### src/rtl/pipelined_mult_unit.sv
// Pipelined WIDTH x WIDTH multiplier with valid/ready flow control and per-transaction signed mode.
// Optional feature: define MULT_ACC_EN to add the accumulate port and the output accumulator.
module pipelined_mult_unit #(
    parameter int WIDTH  = 32,
    parameter int STAGES = 4
) (
    input  logic               clk,
    input  logic               rst,
    input  logic               in_valid,
    output logic               in_ready,
    input  logic [WIDTH-1:0]   A,
    input  logic [WIDTH-1:0]   B,
    input  logic               is_signed,
`ifdef MULT_ACC_EN
    input  logic               accumulate,
`endif
    output logic               out_valid,
    input  logic               out_ready,
    output logic [2*WIDTH-1:0] S
);

    localparam int PW   = 2 * WIDTH;
    localparam int ROWS = (PW + STAGES - 1) / STAGES;

    logic [STAGES:1] v_q, v_d, load, stage_rdy;
    logic [PW-1:0]   a_q     [1:STAGES];
    logic [PW-1:0]   a_d     [1:STAGES];
    logic [PW-1:0]   b_q     [1:STAGES];
    logic [PW-1:0]   b_d     [1:STAGES];
    logic [PW-1:0]   sum_q   [1:STAGES];
    logic [PW-1:0]   sum_d   [1:STAGES];
    logic [PW-1:0]   carry_q [1:STAGES];
    logic [PW-1:0]   carry_d [1:STAGES];

    // Index 0 of the *_pre arrays is the operand port; index i is register stage i.
    logic [STAGES-1:0] v_pre;
    logic [PW-1:0]     a_pre [0:STAGES-1];
    logic [PW-1:0]     b_pre [0:STAGES-1];
    logic [PW-1:0]     s_pre [0:STAGES-1];
    logic [PW-1:0]     c_pre [0:STAGES-1];
    logic              fire_out;

`ifdef MULT_ACC_EN
    logic          accum_q   [1:STAGES];
    logic          accum_d   [1:STAGES];
    logic          accum_pre [0:STAGES-1];
    logic [PW-1:0] acc_q;
    logic [PW-1:0] acc_eff;
`endif

    function automatic logic [PW-1:0] extend(input logic [WIDTH-1:0] x, input logic sgn);
        return sgn ? {{WIDTH{x[WIDTH-1]}}, x} : {{WIDTH{1'b0}}, x};
    endfunction

    // A stage may load if any stage from it to the output has a free slot, or the output drains.
    always_comb begin
        stage_rdy = '0;
        for (int i = 1; i <= STAGES; i++) begin
            stage_rdy[i] = out_ready;
            for (int j = i; j <= STAGES; j++) begin
                if (!v_q[j]) stage_rdy[i] = 1'b1;
            end
        end
    end

    assign in_ready  = stage_rdy[1] && !rst;
    assign out_valid = v_q[STAGES];
    assign S         = sum_q[STAGES];
    assign fire_out  = v_q[STAGES] && out_ready;

    always_comb begin
        v_pre    = '0;
        v_pre[0] = in_valid && in_ready;
        a_pre[0] = extend(A, is_signed);
        b_pre[0] = extend(B, is_signed);
        s_pre[0] = '0;
        c_pre[0] = '0;
`ifdef MULT_ACC_EN
        accum_pre[0] = accumulate;
`endif
        for (int i = 1; i < STAGES; i++) begin
            v_pre[i] = v_q[i];
            a_pre[i] = a_q[i];
            b_pre[i] = b_q[i];
            s_pre[i] = sum_q[i];
            c_pre[i] = carry_q[i];
`ifdef MULT_ACC_EN
            accum_pre[i] = accum_q[i];
`endif
        end
    end

    // Each stage folds its share of partial-product rows into a carry-save pair; the last
    // stage also resolves the pair with the carry-propagate add.
    always_comb begin
        logic [PW-1:0] s_x, c_x, pp, b_sh, maj;
        // NOTE: defaults on every path keep this block free of inferred latches.
        v_d  = '0;
        load = '0;
        s_x  = '0;
        c_x  = '0;
        pp   = '0;
        b_sh = '0;
        maj  = '0;
`ifdef MULT_ACC_EN
        acc_eff = fire_out ? sum_q[STAGES] : acc_q;
`endif
        for (int i = 1; i <= STAGES; i++) begin
            s_x = s_pre[i-1];
            c_x = c_pre[i-1];
            for (int k = 0; k < ROWS; k++) begin
                if ((i - 1) * ROWS + k < PW) begin
                    // NOTE: blocking updates here chain the 3:2 compressors within one cycle.
                    b_sh = b_pre[i-1] >> ((i - 1) * ROWS + k);
                    pp   = b_sh[0] ? (a_pre[i-1] << ((i - 1) * ROWS + k)) : '0;
                    maj  = (s_x & c_x) | (s_x & pp) | (c_x & pp);
                    s_x  = s_x ^ c_x ^ pp;
                    c_x  = maj << 1;
                end
            end
            v_d[i]  = stage_rdy[i] ? v_pre[i-1] : v_q[i];
            load[i] = stage_rdy[i] && v_pre[i-1];
            a_d[i]  = a_pre[i-1];
            b_d[i]  = b_pre[i-1];
`ifdef MULT_ACC_EN
            accum_d[i] = accum_pre[i-1];
`endif
            if (i == STAGES) begin
`ifdef MULT_ACC_EN
                sum_d[i] = s_x + c_x + (accum_pre[i-1] ? acc_eff : '0);
`else
                sum_d[i] = s_x + c_x;
`endif
                carry_d[i] = '0;
            end else begin
                sum_d[i]   = s_x;
                carry_d[i] = c_x;
            end
        end
    end

    // NOTE: data registers are cleared too, not only valid bits, so S reads 0 out of reset.
    always_ff @(posedge clk) begin
        if (rst) begin
            v_q <= '0;
            for (int i = 1; i <= STAGES; i++) begin
                a_q[i]     <= '0;
                b_q[i]     <= '0;
                sum_q[i]   <= '0;
                carry_q[i] <= '0;
`ifdef MULT_ACC_EN
                accum_q[i] <= 1'b0;
`endif
            end
`ifdef MULT_ACC_EN
            acc_q <= '0;
`endif
        end else begin
            v_q <= v_d;
            for (int i = 1; i <= STAGES; i++) begin
                if (load[i]) begin
                    a_q[i]     <= a_d[i];
                    b_q[i]     <= b_d[i];
                    sum_q[i]   <= sum_d[i];
                    carry_q[i] <= carry_d[i];
`ifdef MULT_ACC_EN
                    accum_q[i] <= accum_d[i];
`endif
                end
            end
`ifdef MULT_ACC_EN
            if (fire_out) acc_q <= sum_q[STAGES];
`endif
        end
    end

endmodule

### config.mk
export PLATFORM = asap7
export DESIGN_NAME = pipelined_mult_unit
export DESIGN_NICKNAME = d
export VERILOG_FILES = /design/src/rtl/pipelined_mult_unit.sv
export SDC_FILE = /design/constraint.sdc
export NUM_CORES = 2
export LEC_CHECK = 0
export BUFFER_PORTS_ARGS = -buffer_cell BUFx2_ASAP7_75t_R
export CAP_MARGIN = 20
export CORE_ASPECT_RATIO = 1.2
export CORE_MARGIN = 2.5
export CORE_UTILIZATION = 55
export CORNER = WC
export CTS_BUF_LIST = BUFx4_ASAP7_75t_R BUFx8_ASAP7_75t_R BUFx16f_ASAP7_75t_R
export CTS_CLUSTER_DIAMETER = 5
export DETAILED_ROUTE_END_ITERATION = 10
export PLACE_DENSITY = 0.82
export SYNTH_ARGS = -nofsm -noshare
export SYNTH_HDL_FRONTEND = slang
export SYNTH_SLANG_ARGS = --single-unit
### constraint.sdc
# times in ps, capacitances in fF
create_clock -name clk -period 1920 [get_ports clk]
set_input_delay 288 -clock clk [delete_from_list [all_inputs] [get_ports clk]]
set_output_delay 288 -clock clk [all_outputs]
set_load 2 [all_outputs]
# Yosys cells after proc, flatten, opt, wreduce, memory -nomap -nowiden
# Memory sizes are Yosys's and may differ from the RTL's.
# Cells that the tools add are included.
dict set report classes {
  addsub 1
  muxes 106
  bitwise 452
  reduce_logical 7
}
# operator n
set op_table {}
lappend op_table {{AND 63 bit} 187}
lappend op_table {{XOR 64 bit} 125}
lappend op_table {{OR 63 bit} 124}
lappend op_table {{2-to-1 mux 64 bit} 78}
lappend op_table {{2-to-1 mux 63 bit} 4}
lappend op_table {{adder 64 bit} 1}
lappend op_table {{2-to-1 mux 1 bit} 24}
lappend op_table {{OR 1 bit} 16}
lappend op_table {{logical AND 1 bit} 6}
lappend op_table {{logical NOT 1 bit} 1}
dict set report word_totals {
  ff_bits 4
  ramBits 1020
  in_bits 69
  elab_cells 574
  memories 4
}
# memory depth word_bits rd rd_clocked_by_memory_dff write_ports line
set memory_table {}
lappend memory_table {a_q 4 64 3 0 4 26} ;# logic [PW-1:0] a_q [1:STAGES];
lappend memory_table {b_q 4 64 3 0 4 28} ;# logic [PW-1:0] b_q [1:STAGES];
lappend memory_table {sum_q 4 64 4 0 4 30} ;# logic [PW-1:0] sum_q [1:STAGES];
lappend memory_table {carry_q 4 63 3 0 4 32} ;# logic [PW-1:0] carry_q [1:STAGES];

# Depth between registers and ports, before layout
# An unclocked memory read counts as a cell.
dict set report logic_depth {
  ltp_word 52
  ltp_mapped 35
}

# Least setup slack after synthesis
# Ideal clock, no wire load.
dict set report synth_path {
  path_type {input to register}
  start {in B[0]}
  end {reg sum_q[0][79] (netlist name)}
  setup_time_ps 28.5
  t_arrival_ps 1942.3
  required_time_ps 1891.5
  path_slack_ps -50.8
  cell_stages 27
  path_cell_list {BUFx2 BUFx2 BUFx2 AND4x1 INVx1 FAx1 INVx1 FAx1 FAx1 INVx1 FAx1 INVx1 FAx1 FAx1 FAx1 FAx1 FAx1 INVx1 FAx1 INVx1 FAx1 INVx1 FAx1 INVx1 FAx1 FAx1 OA21x2}
}
# item line
set synth_rtl {}
lappend synth_rtl {{from (decl)} 12} ;# input logic [WIDTH-1:0] B,

==> metrics.md <==
| Metric | Value |
|---|---|
| Status | `finished with violations` |
| Failing checks | `negative setup slack` |
| Cell Area, Placed | `924 µm²` |
| Async SR Flop Fraction | `0%` |
| CP Launch Type | `flip-flop` |
| Drt drc | `0` |
| TritonCTS clock tree | `done` |
| Die footprint | `around 2100 µm²` |
| Worst path max stage delay | `~110 ps` |
| Pin count of the biggest net entering global routing | `between 80 and 90` |
| Yosys top cell area share | `a little over a fifth` |
| Worst r2r src | `b_q[0][80]$_SDFFCE_PN0P_` |
| Final ANT Viol Nets | `0` |
| Period utilisation layout | `105%` |
| Area Overhead vs Synth | `4.38%` |
| First-pass GRT wire length | `27.9 mm` |
| Crit path top cell by count | `FAx1` |
| Vias per Instance | `around 7.4` |
| Buffers on Ports | `between 100 and 150` |
| Seq cells post-synth | `424` |
| Slew @ Worst Pin | `253 ps` |
| Synthesized instance count | `around 7800` |
| Final WL | `roughly 16 mm` |
| Relative slew margins | `approximately a fifth` |
| GR Util M4 | `1.72%` |
| Register area | `~120 µm²` |
| Worst path arrival time | `roughly 2100 ps` |
| Initial Util | `55.4%` |
| Final hold viol count | `0` |
| Mapped Area | `roughly 900 µm²` |
| Worst skew pair latency | `about 130 ps` |
| Clk Tree Root Cell | `BUFx16f` |
| YS warnings | `6` |
| R2r endpoint | `sum_q[0][166]$_SDFFCE_PN0P_` |
| Gr busiest metal | `M3` |
| Setup violators final | `40` |
| Deepest clock path buffer count | `3` |
| Syn Area/Cell | `0.118 µm²` |
| Top cells by instance count after synthesis | `INVx1, FAx1, NOR2x1` |
| WP depth | `35` |
| Share of cells above drive strength 1 | `slightly above 30%` |
| RSZ-0062 raised after global routing | `true` |
| Chip Width | `42.3 µm` |
| CP Capture Type | `flip-flop` |
| Crit Path Category | `flip-flop to flip-flop` |
| Hold Path Stages | `1` |
| Core Area | `1660 µm²` |
| Critical Path RT | `~2000 ps` |
| M2 Use GR | `approximately a fifth` |
| Final Max Slew Viols | `0` |
| FF-to-FF setup slack | `-104 ps` |
| Vias in the first global route | `between 60000 and 70000` |
| Area of the multi-input gates | `between 700 and 800 µm²` |
| Min cycle time layout | `2024 ps` |
| M3 usage | `between 20% and 30%` |
| GRT Resource Usage Total | `9.45%` |
| Post-synth net total | `approximately 8800` |
| Clock Sinks | `~420` |
| Ant diodes | `0` |
| Ys flop type | `DFFHQNx1` |
| Cts bufs inserted | `53` |
| Initial DRC count | `around 1700` |
| Post-synthesis sequential area ratio | `approximately 13%` |
| Worst Hold Class | `flip-flop to flip-flop` |
| Worst setup startpoint | `b_q[0][80]$_SDFFCE_PN0P_` |
| Drt first pass iters | `5` |
| Bufs and invs on worst path | `17` |
| Most frequent cell after synthesis | `INVx1` |
| Clock Pin Slew Worst Setup and Hold Paths | `around 19 ps` |
| Final #Nets | `about 8800` |
| Worst-path maximum fanout | `4` |
| Final hold slack | `approximately 73 ps` |
| Pre-CTS WS | `-132 ps` |
| Fill cells | `around 7600` |
| Setup WS post-layout | `-104 ps` |
| Area contributors post-synth | `FAx1, DFFHQNx1, XNOR2x2, INVx1, NOR2x1` |
| Mean routed wirelength per cell | `2.00 µm` |
| Total number of vias | `roughly 61000` |
| CP endpoint | `sum_q[0][166]$_SDFFCE_PN0P_` |
| Final HPWL DP | `between 10 and 15 mm` |
| Row cnt | `between 150 and 200` |
| Reg2reg path depth | `35` |
| Largest area contributor in the netlist | `FAx1` |
| CP max-delay cell | `FAx1` |
| Final Instance Area | `960 µm²` |
| Distinct cell type count after synthesis | `between 60 and 70` |
| Die height | `between 40 and 50 µm` |
| Max-cap violations | `0` |
| # H-tree levels | `2` |
| I/O pin cnt | `roughly 140` |
| Grt total ovfl | `0` |
| FMAX | `494 MHz` |
| Clock skew | `about 17 ps` |
| GP Congestion | `between 0.5 and 0.6` |
| CP delay by family, top | `adder cells` |
[worst reg2reg max path, delay by kind of cell (launching register included)]
family                   cells  stage delay (ps)
adder cells (fa/ha/maj)     16             1290
AND/OR/NAND/NOR              1               16
buffers and inverters       17              557
AO/OA/AOI/OAI                1               48
flip-flops                   1              101
[logic make-up after synthesis]
logic type      after synthesis  share of synthesized area (%)
compound gates             1557                           19.7
xor+xnor                    636                           11.2
fa+ha+maj                   957                           21.2
buf+inv                    1791                           10.4
flops                       424                           13.4
simple gates               2397                           24.0
[sequential cells by signal, indices dropped and copies added, names as in the netlist]
name / count
b_q: 19
carry_q: 80
a_q: 81
v_q: 4
sum_q: 240
[metrics by stage]
stage | util, % | TNS [ps] | instances
floorplan | - | -0.212 | 7762
global placement | 55.7 | -3619 | 8077
detailed placement | 55.7 | -5516 | 8077
CTS | 57.6 | -1645 | 8186
global route | 57.8 | -6213 | 8212
finish | 57.8 | -2281 | 8212
[cells in the final DEF (no fill, tap or decap), types with 10 or more instances in the layout]
master    Yosys  final
AO221x1      17     17
OAI21x1     139    139
INVx1      1285   1284
BUFx12f       4     10
AND3x1      220    220
AO21x1      441    438
OR5x1        13     13
AO32x1       37     37
AND5x1       18     18
OR4x1        64     64
INVx2         9     13
XOR2x2      114    114
OAI22x1     214    214
AOI21x1      69     69
OA31x2       20     20
OR3x1       213    213
NOR2x1      517    506
OA21x2      335    335
DFFHQNx1    424    406
OA211x2      56     56
AOI211x1     33     33
FAx1        957    957
NAND2x1     385    384
BUFx3        10    102
XNOR2x2     471    471
XNOR2x1      50     50
AND2x2      438    437
AO22x1      124    124
DFFHQNx2      0     18
NOR3x1       41     41
AO211x2      20     20
AND4x1       74     74
BUFx16f       0     54
NOR2x2        8     19
BUFx6f       13     22
BUFx2       450    280
NAND3x1      56     56
AOI22x1      30     30
OR2x2       332    332
[worst min path at each step]
stage	start	endpoint	slack, ps
final	sum_q[0][153]$_SDFFCE_PN0P_	sum_q[0][217]$_SDFFCE_PN0P_	73
after global routing	sum_q[0][152]$_SDFFCE_PN0P_	sum_q[0][216]$_SDFFCE_PN0P_	75
after CTS	sum_q[0][146]$_SDFFCE_PN0P_	sum_q[0][210]$_SDFFCE_PN0P_	72
after detailed placement	sum_q[0][317]$_SDFFCE_PN0P_	sum_q[0][317]$_SDFFCE_PN0P_	77
after global placement	sum_q[0][316]$_SDFFCE_PN0P_	sum_q[0][316]$_SDFFCE_PN0P_	76
after floorplan	a_q[0][150]$_SDFFCE_PN0P_	a_q[0][150]$_SDFFCE_PN0P_	73
[per-layer routing]
metal	wire, µm	part of all wire, %	up-vias
M3	9650	59	2872
M6	0	0	0
M7	0	0	-
M4	1450	8.8	233
M2	5050	31	34900
M5	288	1.8	0
M1	-	-	22700
[cell type report]
| cell class | instances | share of cell area (%) |
|---|---|---|
| Clock inverter | 43 | 1.16 |
| Clock buffer | 57 | 1.84 |
| Timing Repair Buffer | 429 | 3.84 |
| Multi-Input combinational cell | 5547 | 73.0 |
| Sequential cell | 424 | 12.9 |
| Tap cell | 413 | 1.25 |
| Inverter | 1299 | 5.96 |
[what timing repair did]
item / CTS / global route
setup buffers: 9 / 23
setup endpoints to repair: 45 / 73
cloned: 0 / 5
hold buffers: 0 / 0
resized for setup: 30 / 48
pin swaps: 236 / 196
Power is not shown: default switching activity piles up to over one toggle a cycle in this logic, so the estimate is an artifact.
